<file path="src/rtl/wb_arb2_if.sv">
// Signal bundle around the two-master Wishbone arbiter: the J1 code/data master ports and the memory port.
// slave = the arbiter's own view; master = the J1 buses and memory that surround it.
interface wb_arb2_if #(
    parameter int AW = 16,
    parameter int DW = 16
);
    logic          m0_cyc_i, m0_stb_i, m0_we_i;
    logic [AW-1:0] m0_adr_i;
    logic [DW-1:0] m0_dat_i, m0_dat_o;
    logic          m0_ack_o, m0_err_o;

    logic          m1_cyc_i, m1_stb_i, m1_we_i;
    logic [AW-1:0] m1_adr_i;
    logic [DW-1:0] m1_dat_i, m1_dat_o;
    logic          m1_ack_o, m1_err_o;

    logic          s_cyc_o, s_stb_o, s_we_o;
    logic [AW-1:0] s_adr_o;
    logic [DW-1:0] s_dat_o, s_dat_i;
    logic          s_ack_i;

    modport slave (
        input  m0_cyc_i, m0_stb_i, m0_we_i, m0_adr_i, m0_dat_i,
        output m0_dat_o, m0_ack_o, m0_err_o,
        input  m1_cyc_i, m1_stb_i, m1_we_i, m1_adr_i, m1_dat_i,
        output m1_dat_o, m1_ack_o, m1_err_o,
        output s_cyc_o, s_stb_o, s_we_o, s_adr_o, s_dat_o,
        input  s_dat_i, s_ack_i
    );

    modport master (
        output m0_cyc_i, m0_stb_i, m0_we_i, m0_adr_i, m0_dat_i,
        input  m0_dat_o, m0_ack_o, m0_err_o,
        output m1_cyc_i, m1_stb_i, m1_we_i, m1_adr_i, m1_dat_i,
        input  m1_dat_o, m1_ack_o, m1_err_o,
        input  s_cyc_o, s_stb_o, s_we_o, s_adr_o, s_dat_o,
        output s_dat_i, s_ack_i
    );
endinterface

</file>
<file path="src/rtl/wb_arb2.sv">
// Two-master, one-slave Wishbone classic arbiter sharing the unified J1 memory between code and data buses.
// Grants last a whole bus cycle; round-robin or fixed priority; a watchdog ends stalled strobes with err.
//
// state | meaning
// IDLE  | no grant, all slave outputs low
// G0    | master 0 (J1 code bus) owns the slave
// G1    | master 1 (J1 data bus) owns the slave
module wb_arb2 #(
    parameter int AW         = 16,
    parameter int DW         = 16,
    parameter int FIXED_PRIO = 0,
    parameter int TIMEOUT    = 255
) (
    input  logic       sys_clk_i,
    input  logic       sys_rst_i,
    wb_arb2_if.slave   bus,
    output logic [1:0] gnt_o
);
    localparam int            CW       = (TIMEOUT > 0) ? $clog2(TIMEOUT + 1) : 1;
    localparam logic [CW-1:0] WD_LIMIT = CW'(TIMEOUT);

    typedef enum logic [1:0] {
        IDLE = 2'd0,
        G0   = 2'd1,
        G1   = 2'd2
    } state_t;

    state_t        state_q, state_d;
    logic          last_q, last_d;     // 1 = master 1 held the most recent grant
    logic [CW-1:0] wdog_q, wdog_d;
    logic          own0, own1;
    logic          stb_raw, wd_fire;
    logic [AW-1:0] adr_sel;
    logic [DW-1:0] dat_sel;

    always_ff @(posedge sys_clk_i or negedge sys_rst_i) begin
        if (!sys_rst_i) begin
            state_q <= IDLE;
            last_q  <= 1'b1;
            wdog_q  <= '0;
        end else begin
            state_q <= state_d;
            last_q  <= last_d;
            wdog_q  <= wdog_d;
        end
    end

    always_comb begin : arbitrate
        state_d = state_q;
        last_d  = last_q;
        case (state_q)
            IDLE: begin
                if (bus.m0_cyc_i && bus.m1_cyc_i) begin
                    if ((FIXED_PRIO != 0) || last_q) state_d = G0;
                    else                             state_d = G1;
                end else if (bus.m0_cyc_i) begin
                    state_d = G0;
                end else if (bus.m1_cyc_i) begin
                    state_d = G1;
                end
            end
            G0:      if (!bus.m0_cyc_i) state_d = IDLE;
            G1:      if (!bus.m1_cyc_i) state_d = IDLE;
            default: state_d = IDLE;
        endcase
        if (state_d == G0)      last_d = 1'b0;
        else if (state_d == G1) last_d = 1'b1;
    end

    always_comb begin : datapath
        own0    = (state_q == G0);
        own1    = (state_q == G1);
        stb_raw = (own0 & bus.m0_stb_i) | (own1 & bus.m1_stb_i);

        // An ack landing on the terminal count wins over the timeout.
        wd_fire = (TIMEOUT > 0) && stb_raw && !bus.s_ack_i && (wdog_q == WD_LIMIT);
        wdog_d  = wdog_q + 1'b1;
        if ((TIMEOUT == 0) || !stb_raw || bus.s_ack_i || wd_fire) wdog_d = '0;

        adr_sel = ({AW{own0}} & bus.m0_adr_i) | ({AW{own1}} & bus.m1_adr_i);
        dat_sel = ({DW{own0}} & bus.m0_dat_i) | ({DW{own1}} & bus.m1_dat_i);

        bus.s_cyc_o = (own0 & bus.m0_cyc_i) | (own1 & bus.m1_cyc_i);
        bus.s_stb_o = stb_raw & ~wd_fire;
        bus.s_we_o  = (own0 & bus.m0_we_i) | (own1 & bus.m1_we_i);
        bus.s_adr_o = adr_sel;
        bus.s_dat_o = dat_sel;

        bus.m0_dat_o = bus.s_dat_i;
        bus.m1_dat_o = bus.s_dat_i;
        bus.m0_ack_o = own0 & bus.s_ack_i;
        bus.m1_ack_o = own1 & bus.s_ack_i;
        bus.m0_err_o = own0 & wd_fire;
        bus.m1_err_o = own1 & wd_fire;

        gnt_o = {own1, own0};
    end
endmodule

</file>
<file path="src/flat_wrapper.sv">
// flat-port wrapper written by rule: the top's interface ports become plain ports
module wb_arb2_flat 
#(
    parameter int AW         = 16,
    parameter int DW         = 16,
    parameter int FIXED_PRIO = 0,
    parameter int TIMEOUT    = 255
)
  (sys_clk_i, sys_rst_i, gnt_o, bus_m0_cyc_i, bus_m0_stb_i, bus_m0_we_i, bus_m0_adr_i, bus_m0_dat_i, bus_m0_dat_o, bus_m0_ack_o, bus_m0_err_o, bus_m1_cyc_i, bus_m1_stb_i, bus_m1_we_i, bus_m1_adr_i, bus_m1_dat_i, bus_m1_dat_o, bus_m1_ack_o, bus_m1_err_o, bus_s_cyc_o, bus_s_stb_o, bus_s_we_o, bus_s_adr_o, bus_s_dat_o, bus_s_dat_i, bus_s_ack_i);
  wb_arb2_if #(.AW(AW), .DW(DW)) bus_i ();
  input  logic sys_clk_i;
  input  logic sys_rst_i;
  output logic [1:0] gnt_o;
  input wire logic [$bits(bus_i.m0_cyc_i)-1:0] bus_m0_cyc_i;
  input wire logic [$bits(bus_i.m0_stb_i)-1:0] bus_m0_stb_i;
  input wire logic [$bits(bus_i.m0_we_i)-1:0] bus_m0_we_i;
  input wire logic [$bits(bus_i.m0_adr_i)-1:0] bus_m0_adr_i;
  input wire logic [$bits(bus_i.m0_dat_i)-1:0] bus_m0_dat_i;
  output wire logic [$bits(bus_i.m0_dat_o)-1:0] bus_m0_dat_o;
  output wire logic [$bits(bus_i.m0_ack_o)-1:0] bus_m0_ack_o;
  output wire logic [$bits(bus_i.m0_err_o)-1:0] bus_m0_err_o;
  input wire logic [$bits(bus_i.m1_cyc_i)-1:0] bus_m1_cyc_i;
  input wire logic [$bits(bus_i.m1_stb_i)-1:0] bus_m1_stb_i;
  input wire logic [$bits(bus_i.m1_we_i)-1:0] bus_m1_we_i;
  input wire logic [$bits(bus_i.m1_adr_i)-1:0] bus_m1_adr_i;
  input wire logic [$bits(bus_i.m1_dat_i)-1:0] bus_m1_dat_i;
  output wire logic [$bits(bus_i.m1_dat_o)-1:0] bus_m1_dat_o;
  output wire logic [$bits(bus_i.m1_ack_o)-1:0] bus_m1_ack_o;
  output wire logic [$bits(bus_i.m1_err_o)-1:0] bus_m1_err_o;
  output wire logic [$bits(bus_i.s_cyc_o)-1:0] bus_s_cyc_o;
  output wire logic [$bits(bus_i.s_stb_o)-1:0] bus_s_stb_o;
  output wire logic [$bits(bus_i.s_we_o)-1:0] bus_s_we_o;
  output wire logic [$bits(bus_i.s_adr_o)-1:0] bus_s_adr_o;
  output wire logic [$bits(bus_i.s_dat_o)-1:0] bus_s_dat_o;
  input wire logic [$bits(bus_i.s_dat_i)-1:0] bus_s_dat_i;
  input wire logic [$bits(bus_i.s_ack_i)-1:0] bus_s_ack_i;
  assign bus_i.m0_cyc_i = bus_m0_cyc_i;
  assign bus_i.m0_stb_i = bus_m0_stb_i;
  assign bus_i.m0_we_i = bus_m0_we_i;
  assign bus_i.m0_adr_i = bus_m0_adr_i;
  assign bus_i.m0_dat_i = bus_m0_dat_i;
  assign bus_m0_dat_o = bus_i.m0_dat_o;
  assign bus_m0_ack_o = bus_i.m0_ack_o;
  assign bus_m0_err_o = bus_i.m0_err_o;
  assign bus_i.m1_cyc_i = bus_m1_cyc_i;
  assign bus_i.m1_stb_i = bus_m1_stb_i;
  assign bus_i.m1_we_i = bus_m1_we_i;
  assign bus_i.m1_adr_i = bus_m1_adr_i;
  assign bus_i.m1_dat_i = bus_m1_dat_i;
  assign bus_m1_dat_o = bus_i.m1_dat_o;
  assign bus_m1_ack_o = bus_i.m1_ack_o;
  assign bus_m1_err_o = bus_i.m1_err_o;
  assign bus_s_cyc_o = bus_i.s_cyc_o;
  assign bus_s_stb_o = bus_i.s_stb_o;
  assign bus_s_we_o = bus_i.s_we_o;
  assign bus_s_adr_o = bus_i.s_adr_o;
  assign bus_s_dat_o = bus_i.s_dat_o;
  assign bus_i.s_dat_i = bus_s_dat_i;
  assign bus_i.s_ack_i = bus_s_ack_i;
  wb_arb2 #(.AW(AW), .DW(DW), .FIXED_PRIO(FIXED_PRIO), .TIMEOUT(TIMEOUT)) u_core (.sys_clk_i(sys_clk_i), .sys_rst_i(sys_rst_i), .bus(bus_i), .gnt_o(gnt_o));
endmodule
</file>
<file path="config.mk">
export PLATFORM = ihp-sg13g2
export DESIGN_NAME = wb_arb2_flat
export DESIGN_NICKNAME = d
export VERILOG_FILES = /design/src/rtl/wb_arb2_if.sv /design/src/rtl/wb_arb2.sv /design/src/flat_wrapper.sv
export SDC_FILE = /design/constraint.sdc
export NUM_CORES = 1
export LEC_CHECK = 0
export BUFFER_PORTS_ARGS = -buffer_cell sg13g2_buf_2
export CORE_ASPECT_RATIO = 0.9
export CORE_MARGIN = 20
export CORE_UTILIZATION = 30
export DETAILED_ROUTE_END_ITERATION = 16
export GPL_TIMING_DRIVEN = 0
export PLACE_DENSITY = 0.74
export SYNTH_ARGS = -nofsm -noshare
export SYNTH_HDL_FRONTEND = slang
export SYNTH_SLANG_ARGS = --single-unit
</file>
<file path="constraint.sdc">
create_clock -name sys_clk_i -period 2.35 [get_ports sys_clk_i]
set_input_delay 0.1175 -clock sys_clk_i [delete_from_list [all_inputs] [get_ports sys_clk_i]]
set_output_delay 0.1175 -clock sys_clk_i [all_outputs]
set_load 0.05 [all_outputs]
</file>
---- Yosys cells after proc, flatten, opt, wreduce, memory -nomap -nowiden ----
Cells that the tools add are included.
word-level totals
  bits in registers ....................... 11
  bits of input ports ..................... 89
  logic and storage cells ................. 49
operators by class
  add/sub/neg operators ................... 1
  equality and inequality tests ........... 5
  multiplexer cells ....................... 10
  bitwise logic cells ..................... 21
  reductions and logical operators ........ 9
operators with widths
  operator             count
  $and 16x16->16       4
  $or 16x16->16        2
  $mux 2               6
  $and 1x1->1          11
  $add 8x1->8 const B  1
  $eq 8x8->1 const B   1
  $mux 8               1
  $pmux 2 s3           1
  $eq 2x1->1 const B   2
  $eq 2x2->1 const B   2
  $logic_and 1x1->1    3
  $or 1x1->1           3
  $logic_not 1->1      2
  $logic_not 2->1      1
  $logic_or 1x1->1     2
  $mux 1               2
  $reduce_bool 2->1    1
  $not 1->1            1

---- Logic depth before layout (Yosys ltp) ----
Gate-level depths: netlist (run 1).
  word-level depth ........................ 7
  gate-level depth with buffers ........... 5
  mapped depth without buffers ............ 3

---- Least setup slack after synthesis (run 1) ----
OpenSTA, ideal clock, no wires.
  path kind ............................... register to output
  from .................................... register u_core.wdog_q[0]
  to ...................................... output port bus_m0_err_o
  arrival ................................. 901 ps
  data required time ...................... 2,233 ps
  path slack .............................. 1,332 ps
  cell stages (with the launch flop) ...... 4
  path through ............................ dfrbpq_1 nand4_1 nor2_2 and4_1
on the way
  longest elaborated chain between the ends .. 3
RTL lines
  item                    line                source
  from (decl)             wb_arb2.sv:30       logic [CW-1:0] wdog_q, wdog_d;
  from (signal assigned)  wb_arb2.sv:44       wdog_q <= wdog_d;
  $eq 8x8->1              wb_arb2.sv:76       wd_fire = (TIMEOUT > 0) && stb_raw && !bus.s_ack_i && (wdog_q == WD_LIMIT);
  $logic_and 1x1->1       wb_arb2.sv:76
  $and 1x1->1             wb_arb2.sv:93       bus.m0_err_o = own0 & wd_fire;
  to (decl)               flat_wrapper.sv:21  output wire logic [$bits(bus_i.m0_err_o)-1:0] bus_m0_err_o;
No other way between the ends.

---- Worst setup path after layout (run 1) ----
  from .................................... register u_core.state_q[0]
  to ...................................... output port bus_m0_err_o
on the way
  longest elaborated chain between the ends .. 6
  elaborated cells on any way between the ends .. 8
  those cells by class .................... 2 x eq/ne; 4 x bitwise; 2 x reduce/logical
RTL lines
  item                            line           source
  from (decl)                     wb_arb2.sv:28  state_t state_q, state_d;
  from (signal assigned)          wb_arb2.sv:42  state_q <= state_d;
  $eq 2x1->1 (*)                  wb_arb2.sv:71  own0 = (state_q == G0);
  via u_core.own0                 wb_arb2.sv:31  logic own0, own1;
  $and 1x1->1                     wb_arb2.sv:73  stb_raw = (own0 & bus.m0_stb_i) | (own1 & bus.m1_stb_i);
  $or 1x1->1                      wb_arb2.sv:73
  $logic_and 1x1->1 (2 in a row)  wb_arb2.sv:76
  $and 1x1->1 (*)                 wb_arb2.sv:93
The timed path passes the listed nets; every way through them passes the cells marked *.

==> metrics.txt, run 1 <==
complex-gate fraction of the synthesized area 0.2478; slowest CP cell dfrbpq_1; post-cts resize count 0; max-cap violations 0; Clock Tree Root buf_4; share of cells above drive strength 1 0.4648; crit start category flop; most frequent CP cell buf_1; clk sinks 11; initial detailed-routing violation count roughly 70; CP required 2.23 ns; top post-synthesis cells by area dfrbpq_1 29%, a22oi_1 20%, buf_1 16%, inv_1 10%, nor2_1 3.1%; Vias roughly 1600; io pins about 160; Slew HR 0.8714; FP Rows 19; hold-fix buffers at CTS 0; Final HPWL DP between 7000 and 8000 microns; Synth-to-Final Area Change 76.14%; CTS Buf Count 3; cell with the most instances after synthesis buf_1; Hold Crit Endpoint u_core.state_q[1]$_DFF_PN0_; Chip Width about 120 microns; clk buf depth 2; first-pass GRT wire length about 12000 microns; max-fanout violation count 0; worst flop-to-flop path startpoint u_core.wdog_q[0]$_DFF_PN0_; RSZ-0062 raised after global routing no; diode count 0; WP data arrival 1.38 ns; fmax around 670 MHz; fin crit period ~1.5 ns; crit path capture type output pin; via/cell ratio 4.835; hold depth 3; Die H roughly 120 microns; core area approximately 0.0060 sq mm; 1st-pass router iterations 4; Worst Path Max Fanout 8; Post-Synthesis Cells between 150 and 200; skew final a little over 0.004 ns; GRT Total Usage 0.07989; library cells used by synthesis 22; total power 787.1 uW; post-layout util 0.5546; TAP cells 0; nets approximately 420; Reg-to-Reg End u_core.wdog_q[7]$_DFF_PN0_; postcts setup bufs 0; hold_sp bus_m1_cyc_i; area share of xor/xnor cells in the synthesized design 0.03094; kind of critical path flop to output pin; CTS tree built; Hold WC Path Type input port to flop; post-route clock period utilization 0.6392; initial antenna violation count 0; initial cell density of the core 0.3149; Post-Syn Nets 258; Fin Setup TNS 0 ns; Slew Viols, Final 0; drt drc 0; Top delay family on crit path buffers and inverters; reg2reg setup slack approximately 1.3 ns; R2R depth 3; predominant post-synthesis flop cell dfrbpq_1; mux cell area share after synthesis 0; WL/cell 26.03 microns; post-synth top area share 0.2872; htree depth 1; Worst-Skew Late Latency 0.17 ns; vias in the first global route between 1500 and 2000; Routed WL 8513 microns; gr ovfl total 0; Synth Warn # 1; Peak VDD IR between 0.002 and 0.0025 V; largest net degree at the start of global routing 9; simple-gate share of the synthesized area 0.1615; status completed; final hold vios 0; crit-path cells nor2b_1 > buf_2 > buf_1 > buf_1 > buf_1 > and4_1 > buf_2; power per cell area 238.0 mW/mm^2; worst path bufs/invs 5; sequential element share of the synthesized area 0.2872; synthesized area between 0.0015 and 0.002 sq mm; antenna viol nets, final 0; final RePlAce weighted congestion about 0.65; clock-pin slew on the worst setup and hold paths around 0.040 ns; leakage dissipation 185.1 nW; leading area contributor after synthesis dfrbpq_1; endpoints failing setup 0; main combinational cell family by area after synthesis buffers and inverters; die area around 0.014 sq mm; Buffers on Ports about 150; biggest cell delay along the critical path approximately 0.23 ns; Syn Area/Cell ~11 sq um; top cells by count, synth 41 x buf_1, 36 x inv_1, 35 x a22oi_1; Worst Tran Pin Value between 0.3 and 0.4 ns; #FFs+latches synth 11
==> logic make-up (layout without fill, tap and decap cells) <==
group / count (synthesis) / in the layout
AO/OA/AOI/OAI: 44 / 44
XOR/XNOR: 4 / 4
buffers and inverters: 79 / 237
flip-flops: 11 / 11
AND/OR/NAND/NOR: 31 / 31
==> tightest hold or removal path, stage by stage <==
cell	delay, ns
buf_2	0.06
nand2b_1	0.05
a21oi_1	0.04
==> metrics by stage <==
step           instance area [sq um]  hold slack (ns)  std cells  worst slack [ns]
5_1_grt                         3308           0.1428        327            0.6961
3_5_place_dp                    3259           0.3071        323             1.004
2_1_floorplan                   1878           0.2145        169             1.332
4_1_cts                         3308           0.1262        327            0.8120
3_3_place_gp                    3193           0.2936        314             1.213
6_report                        3308           0.1302        327            0.8478
==> final cells by class <==
| type | instances | area (sq um) |
|---|---|---|
| plain buffers | 43 | 315.7 |
| clock buffers | 3 | 43.55 |
| clock inverters | 1 | 5.443 |
| fillers | 373 | 2656 |
| inverters | 36 | 196.0 |
| multi-input cells | 79 | 827.4 |
| flip-flops and latches | 11 | 538.9 |
| repair buffers | 154 | 1381 |
==> power breakdown <==
part	total [mW]	internal [mW]	switching (mW)
Sequential	0.269	0.264	0.00537
Combinational	0.429	0.139	0.291
Clock	0.0886	0.0482	0.0403
==> sequential cells by signal, indices dropped and copies added, names as in the netlist <==
signal	cells
u_core.state_q	2
u_core.last_q	1
u_core.wdog_q	8
==> worst max-delay path by stage <==
| stage | start | endpoint | slack (ns) | cells past startpoint |
|---|---|---|---|---|
| 2_1_floorplan | u_core.wdog_q[0]$_DFF_PN0_ | bus_m0_err_o | 1.33 | 3 |
| 6_report | u_core.state_q[0]$_DFF_PN0_ | bus_m0_err_o | 0.85 | 7 |
| 5_1_grt | u_core.state_q[1]$_DFF_PN0_ | bus_s_dat_o[3] | 0.70 | 8 |
| 3_5_place_dp | u_core.state_q[0]$_DFF_PN0_ | bus_m0_err_o | 1.00 | 7 |
| 4_1_cts | u_core.state_q[0]$_DFF_PN0_ | bus_m0_err_o | 0.81 | 7 |
| 3_3_place_gp | u_core.state_q[0]$_DFF_PN0_ | bus_m0_err_o | 1.21 | 5 |
==> cells in the final DEF, fill, tap and decap left out, drive strengths merged, types with 3 or more instances in the layout <==
master  netlist  routed
a21oi         5       5
buf          43     200
nor2b         5       5
nand2         3       3
inv          36      37
and4          3       3
a22oi        35      35
nor2          9       9
o21ai         3       3
nand3b        3       3
dfrbpq       11      11
==> per-layer routing <==
layer | GRT usage | wire [microns] | part of all wire | vias to the layer above
Metal3 | 0.1227 | 3712 | 0.44 | 34
Metal2 | 0.2109 | 4440 | 0.52 | 698
Metal1 | - | - | - | 849
Metal4 | 0 | 359 | 0.042 | 0
Metal5 | 0 | 0 | 0 | -
Note: power is estimated with default switching activity, not from simulation.
==> run 2: changes to the inputs <==
--- a/config.mk
+++ b/config.mk
@@ -5,13 +5,14 @@
 export SDC_FILE = /design/constraint.sdc
 export NUM_CORES = 1
 export LEC_CHECK = 0
+export ABC_AREA = 1
 export BUFFER_PORTS_ARGS = -buffer_cell sg13g2_buf_2
 export CORE_ASPECT_RATIO = 0.9
 export CORE_MARGIN = 20
 export CORE_UTILIZATION = 30
 export DETAILED_ROUTE_END_ITERATION = 16
 export GPL_TIMING_DRIVEN = 0
-export PLACE_DENSITY = 0.74
+export PLACE_DENSITY = 0.72
 export SYNTH_ARGS = -nofsm -noshare
 export SYNTH_HDL_FRONTEND = slang
 export SYNTH_SLANG_ARGS = --single-unit
==> constraint.sdc (replaced) <==
create_clock -name sys_clk_i -period 1.5 [get_ports sys_clk_i]
set_input_delay 0.075 -clock sys_clk_i [delete_from_list [all_inputs] [get_ports sys_clk_i]]
set_output_delay 0.075 -clock sys_clk_i [all_outputs]
set_load 0.05 [all_outputs]
==> run 2 against run 1 <==
Sequential share of layout area decreased by 0.85 points; sequential cell count unchanged; highest routed layer unchanged; die area increased by 5.2%; power increased by 74%; critical path type unchanged; clock-buffer cell count unchanged; synthesized cell count increased by 22%; setup slack got worse by 0.71 ns; worst hold slack got worse by 0.040 ns; first-iteration DRC count decreased by 4.2%; critical endpoint is now bus_s_stb_o.
==> metrics.txt, run 2 <==
first-pass GRT wire length between 10000 and 15000 microns; Top delay family on crit path buffers and inverters; Post-Synthesis Cells slightly above 200; DRT Metal2 WL 4234 microns; Worst Tran Pin Value 0.2272 ns; vias in the first global route 1543; Metal4 WL around 27 microns; Peak VDD IR between 0.003 and 0.004 V; via/cell ratio ~4.3; endpoints failing setup 0; top layer in use Metal4; CTS Buf Count 3; biggest cell delay along the critical path 0.20 ns; clk sinks 11; total power between 1 and 1.5 mW; Worst Path Max Fanout 8; final non-filler cell total about 370; biggest regs u_core.wdog_q: 8 flops, u_core.state_q: 2 flops, u_core.last_q: 1 flops; Hold WC Path Type input port to async pin; diode count 0; nets between 400 and 500; clock-pin slew on the worst setup and hold paths around 0.050 ns; fmax between 700 and 800 MHz; Die H ~120 microns; antenna viol nets, final 0; post-route clock period utilization 0.9084; post-layout util 0.5623; Routed WL 8310 microns; sequential element share of the synthesized area 0.2659; clk buf depth 2; TAP cells 0; initial antenna violation count 0; predominant post-synthesis flop cell dfrbpq_1; Slew HR 0.9094; leading area contributor after synthesis dfrbpq_1; Synth Warn # 1; io pins between 150 and 200; hold-fix buffers at CTS 0; pre-CTS WS roughly 0.14 ns; post-synth top area share 0.2659; RSZ-0062 raised after global routing no; Synth-to-Final Area Change 72.16%; Largest Register u_core.wdog_q; Slew Viols, Final 0; Syn Area/Cell approximately 9.8 sq um; Comb pwr share 0.584; CP required between 1 and 1.5 ns; Sw Ratio 0.4619; Clock Tree Root buf_4; drt drc 0; initial cell density of the core 0.3266; most common cell after layout, fill and taps aside buf_2; dpl cell area between 0.003 and 0.004 sq mm; htree depth 1; final RePlAce weighted congestion between 0.6 and 0.7; max FFs per register 8; Fin Setup TNS 0 ns; Vias around 1600; share of cells above drive strength 1 0.4293; largest net degree at the start of global routing 9; Design Area, Final ~0.0035 sq mm; cell with the most instances after synthesis inv_1; WP data arrival 1.29 ns; Chip Width between 100 and 150 microns; CTS tree built; Buffers on Ports about 150; Worst-Skew Late Latency about 0.17 ns; library cells used by synthesis 18; power per cell area between 300 and 400 mW/mm^2; skew final approximately 0.0057 ns; top post-synthesis cells by area dfrbpq_1 27%, o21ai_1 15%, nand2_1 15%, buf_1 14%, inv_1 12%; Pint about 740 uW; Worst Hold Slack 0.09055 ns; crit-path cells inv_2 > nor2_2 > inv_2 > buf_2 > o21ai_1 > nand2_2 > buf_4 > nor3_1 > nor2b_1 > buf_2; crit path capture type output pin; initial detailed-routing violation count between 60 and 70; leakage dissipation 189.9 nW; status completed; clock share of power 0.102; WL/cell roughly 23 microns; GRT Total Usage 0.07025; Final HPWL DP 7543 microns; final hold vios 0; die area 0.01494 sq mm; top cells by count, synth 43 x inv_1, 42 x nand2_1, 40 x buf_1; gr ovfl total 0; fin crit period around 1.4 ns; Post-Syn Nets 296; worst path bufs/invs 5; Metal3 routed WL between 4000 and 5000 microns; core area approximately 0.0062 sq mm; final worst-path setup slack roughly 0.14 ns; 1st-pass router iterations 4; FP Rows 19; synthesized area 0.002027 sq mm; placed insts 362; Reg power frac 0.314; sw power ~630 uW; max-fanout violation count 0; most frequent cells in the layout 147 x buf_2, 49 x buf_1, 44 x inv_1, 42 x nand2_1, 34 x o21ai_1; crit start category flop; slowest CP cell dfrbpq_1; kind of critical path flop to output pin; #FFs+latches synth 11; max-cap violations 0
run 2: cell types whose count changed in the layout (fill, tap and decap cells not counted), sizes merged, moves of 10 or more:
| cell | delta |
|---|---|
| nand2 | +40 |
| nor3 | +11 |
| o21ai | +31 |
| inv | +10 |
| a22oi | -34 |
run 2: final cells by class:
cell class | count | area, sq um
clock buffers | 3 | 43.55
flip-flops and latches | 11 | 538.9
multi-input cells | 110 | 941.7
clock inverters | 1 | 5.443
repair buffers | 157 | 1413
plain buffers | 40 | 290.3
fillers | 389 | 2716
inverters | 46 | 255.8
run 2: what timing repair did:
item                                   in CTS  in global routing
setup endpoints to repair                   2                  2
resized for setup                           3                  1
pin swaps                                   1                  2
setup buffers                               1                  1
endpoints found under the hold margin       0                  0
run 2: power by group through the flow:
stage / Sequential, mW / Clock (mW) / Combinational (mW)
5_1_grt: 0.429 / 0.152 / 0.843
4_1_cts: 0.429 / 0.143 / 0.802
3_3_place_gp: 0.434 / 0 / 0.773
6_report: 0.429 / 0.139 / 0.799
2_1_floorplan: 0.433 / 0 / 0.513
3_5_place_dp: 0.434 / 0 / 0.795
run 2: per-layer routing:
| layer | up-vias | GRT usage |
|---|---|---|
| Metal1 | 923 | - |
| Metal2 | 645 | 0.1658 |
| Metal3 | 8 | 0.1203 |
| Metal4 | 0 | 0 |
| Metal5 | - | 0 |
run 2: final timing paths:
kind / end / from / slack, ns / cells after the start
setup / recovery: bus_s_stb_o / u_core.state_q[1]$_DFF_PN0_ / 0.14 / 10
hold / removal: u_core.wdog_q[5]$_DFF_PN0_ / sys_rst_i / 0.09 / 1
setup reg to reg: u_core.wdog_q[6]$_DFF_PN0_ / u_core.state_q[1]$_DFF_PN0_ / 0.43 / 10
hold reg to reg: u_core.wdog_q[0]$_DFF_PN0_ / u_core.wdog_q[0]$_DFF_PN0_ / 0.31 / 1
max in group asynchronous: u_core.state_q[0]$_DFF_PN0_ / sys_rst_i / 1.11 / 2
min in group sys_clk_i: u_core.state_q[1]$_DFF_PN0_ / bus_m1_cyc_i / 0.09 / 3
run 2: logic make-up after synthesis:
group / count (synthesis) / synth area share
AOI/OAI and AO/OA: 37 / 0.1665
xor gates and xnor gates: 3 / 0.02149
buffers and inverters: 86 / 0.2695
DFF: 11 / 0.2659
and+or+nand+nor: 70 / 0.2766
==> run 3: changes to the inputs <==
--- a/config.mk
+++ b/config.mk
@@ -8,7 +8,6 @@
 export ABC_AREA = 1
 export BUFFER_PORTS_ARGS = -buffer_cell sg13g2_buf_2
 export CORE_ASPECT_RATIO = 0.9
-export CORE_MARGIN = 20
 export CORE_UTILIZATION = 30
 export DETAILED_ROUTE_END_ITERATION = 16
 export GPL_TIMING_DRIVEN = 0
==> run 3 against run 2 <==
Power is 0.29% higher; first-iteration DRC count is 39% lower; clock skew is 0.0027 ns lower; critical path depth is 1 lower; worst hold slack worse by 0.010 ns; core utilization is 1.9 points lower; clock power is 4% higher; non-clock buffer count is 2 higher; critical path type unchanged.
==> metrics.txt, run 3 (synthesized netlist as in run 2, its figures left out) <==
status completed; Slew Viols, Final 0; 1st-pass router iterations 4; diode count 0; Synth-to-Final Area Change 74.13%; initial cell density of the core 0.3120; total power between 1 and 1.5 mW; dpl cell area about 0.0034 sq mm; Vias around 1700; Buffers on Ports approximately 150; nets 460; Worst Tran Pin Value 0.2315 ns; most common cell after layout, fill and taps aside buf_2; GRT Total Usage 0.07485; Largest Register u_core.wdog_q; Design Area, Final 0.003529 sq mm; first-pass GRT wire length ~11000 microns; antenna viol nets, final 0; kind of critical path flop to output pin; max FFs per register 8; clock-pin slew on the worst setup and hold paths around 0.05 ns; CTS Buf Count 3; fmax around 720 MHz; via/cell ratio between 4 and 5; Die H around 110 microns; Clock Tree Root buf_4; post-route clock period utilization 0.9280; clk sinks 11; largest net degree at the start of global routing 9; CP required roughly 1.4 ns; leakage dissipation 204.2 nW; max-fanout violation count 0; WP data arrival approximately 1.3 ns; crit start category flop; clk buf depth 2; Hold WC Path Type input port to flop; FP Rows 20; endpoints failing setup 0; final hold vios 0; io pins ~160; Chip Width ~120 microns; WL/cell 21.78 microns; htree depth 1; Fin Setup TNS 0 ns; crit-path cells inv_2 > nor2_2 > inv_2 > buf_2 > o21ai_1 > nand2_2 > buf_2 > nor3_1 > buf_4; initial detailed-routing violation count between 40 and 50; gr ovfl total 0; die area between 0.01 and 0.015 sq mm; post-layout util 0.5433; Peak VDD IR between 0.003 and 0.004 V; share of cells above drive strength 1 0.4324; slowest CP cell dfrbpq_1; drt drc 0; Routed WL ~8100 microns; vias in the first global route around 1700; Final HPWL DP ~7000 microns; power per cell area just under 400 mW/mm^2; max-cap violations 0; hold-fix buffers at CTS 0; most frequent cells in the layout 145 x buf_2, 51 x buf_1, 44 x inv_1, 42 x nand2_1, 34 x o21ai_1; Worst Path Max Fanout 8; skew final slightly below 0.003 ns; RSZ-0062 raised after global routing no; biggest regs u_core.wdog_q: 8 flops, u_core.state_q: 2 flops, u_core.last_q: 1 flops; core area about 0.0065 sq mm; TAP cells 0; CTS tree built; fin crit period 1.392 ns; Worst-Skew Late Latency ~0.17 ns; pre-CTS WS approximately 0.20 ns; initial antenna violation count 0; final worst-path setup slack about 0.11 ns; crit path capture type output pin; Slew HR 0.9077; biggest cell delay along the critical path around 0.2 ns; final RePlAce weighted congestion around 0.58
run 3: cell count changes in the layout (fill, tap and decap cells not counted):
cell	previous run	this run
buf_2	147	145
buf_4	4	6
nor3_2	1	3
nor3_1	10	8
buf_1	49	51
run 3: worst paths after layout:
path / start / to / slack (ns) / cells past startpoint
max: u_core.state_q[1]$_DFF_PN0_ / bus_m1_err_o / 0.11 / 9
min: bus_m1_cyc_i / u_core.state_q[1]$_DFF_PN0_ / 0.08 / 3
min in group asynchronous: sys_rst_i / u_core.wdog_q[3]$_DFF_PN0_ / 0.10 / 1
max reg2reg: u_core.wdog_q[0]$_DFF_PN0_ / u_core.wdog_q[4]$_DFF_PN0_ / 0.39 / 5
max in group asynchronous: sys_rst_i / u_core.wdog_q[2]$_DFF_PN0_ / 1.11 / 2
min reg2reg: u_core.wdog_q[0]$_DFF_PN0_ / u_core.wdog_q[0]$_DFF_PN0_ / 0.31 / 1
run 3: per-stage QoR:
| stage | cells | hold slack (ns) |
|---|---|---|
| floorplan | 207 | 0.1720 |
| global placement | 352 | 0.2603 |
| detailed placement | 362 | 0.2629 |
| CTS | 367 | 0.07745 |
| global route | 370 | 0.08805 |
| finish | 370 | 0.08018 |
run 3: cell type report:
| type | count | area, sq um |
|---|---|---|
| fillers | 418 | 2967 |
| repair buffers | 159 | 1439 |
| multi-input cells | 110 | 956.2 |
| flip-flops and latches | 11 | 538.9 |
| plain buffers | 40 | 290.3 |
| inverters | 46 | 255.8 |
| clock buffers | 3 | 43.55 |
| clock inverters | 1 | 5.443 |
run 3: timing repair:
| action | in CTS | in global routing |
|---|---|---|
| setup buffers | 1 | 3 |
| gates cloned | 0 | 0 |
| resized for setup | 2 | 6 |
| endpoints found under the setup margin | 2 | 2 |
| pin swaps | 1 | 2 |
run 3: metal layers:
metal,GRT usage,up-vias,routed length (microns)
Metal5,0,-,10
Metal2,0.1738,703,4066
Metal3,0.1300,15,3904
Metal1,-,930,-
Metal4,0,2,76
run 3: worst max-delay path: cells and delay by family, from the launching register on:
kind | cells | cell delay, ns
buffers and inverters | 5 | 0.50
AND/OR/NAND/NOR | 3 | 0.28
AO/OA/AOI/OAI | 1 | 0.14
flip-flops | 1 | 0.20
run 3: where the power goes:
part | internal [mW] | switching (mW)
Combinational | 0.238 | 0.559
Sequential | 0.422 | 0.00634
Clock | 0.0756 | 0.0688
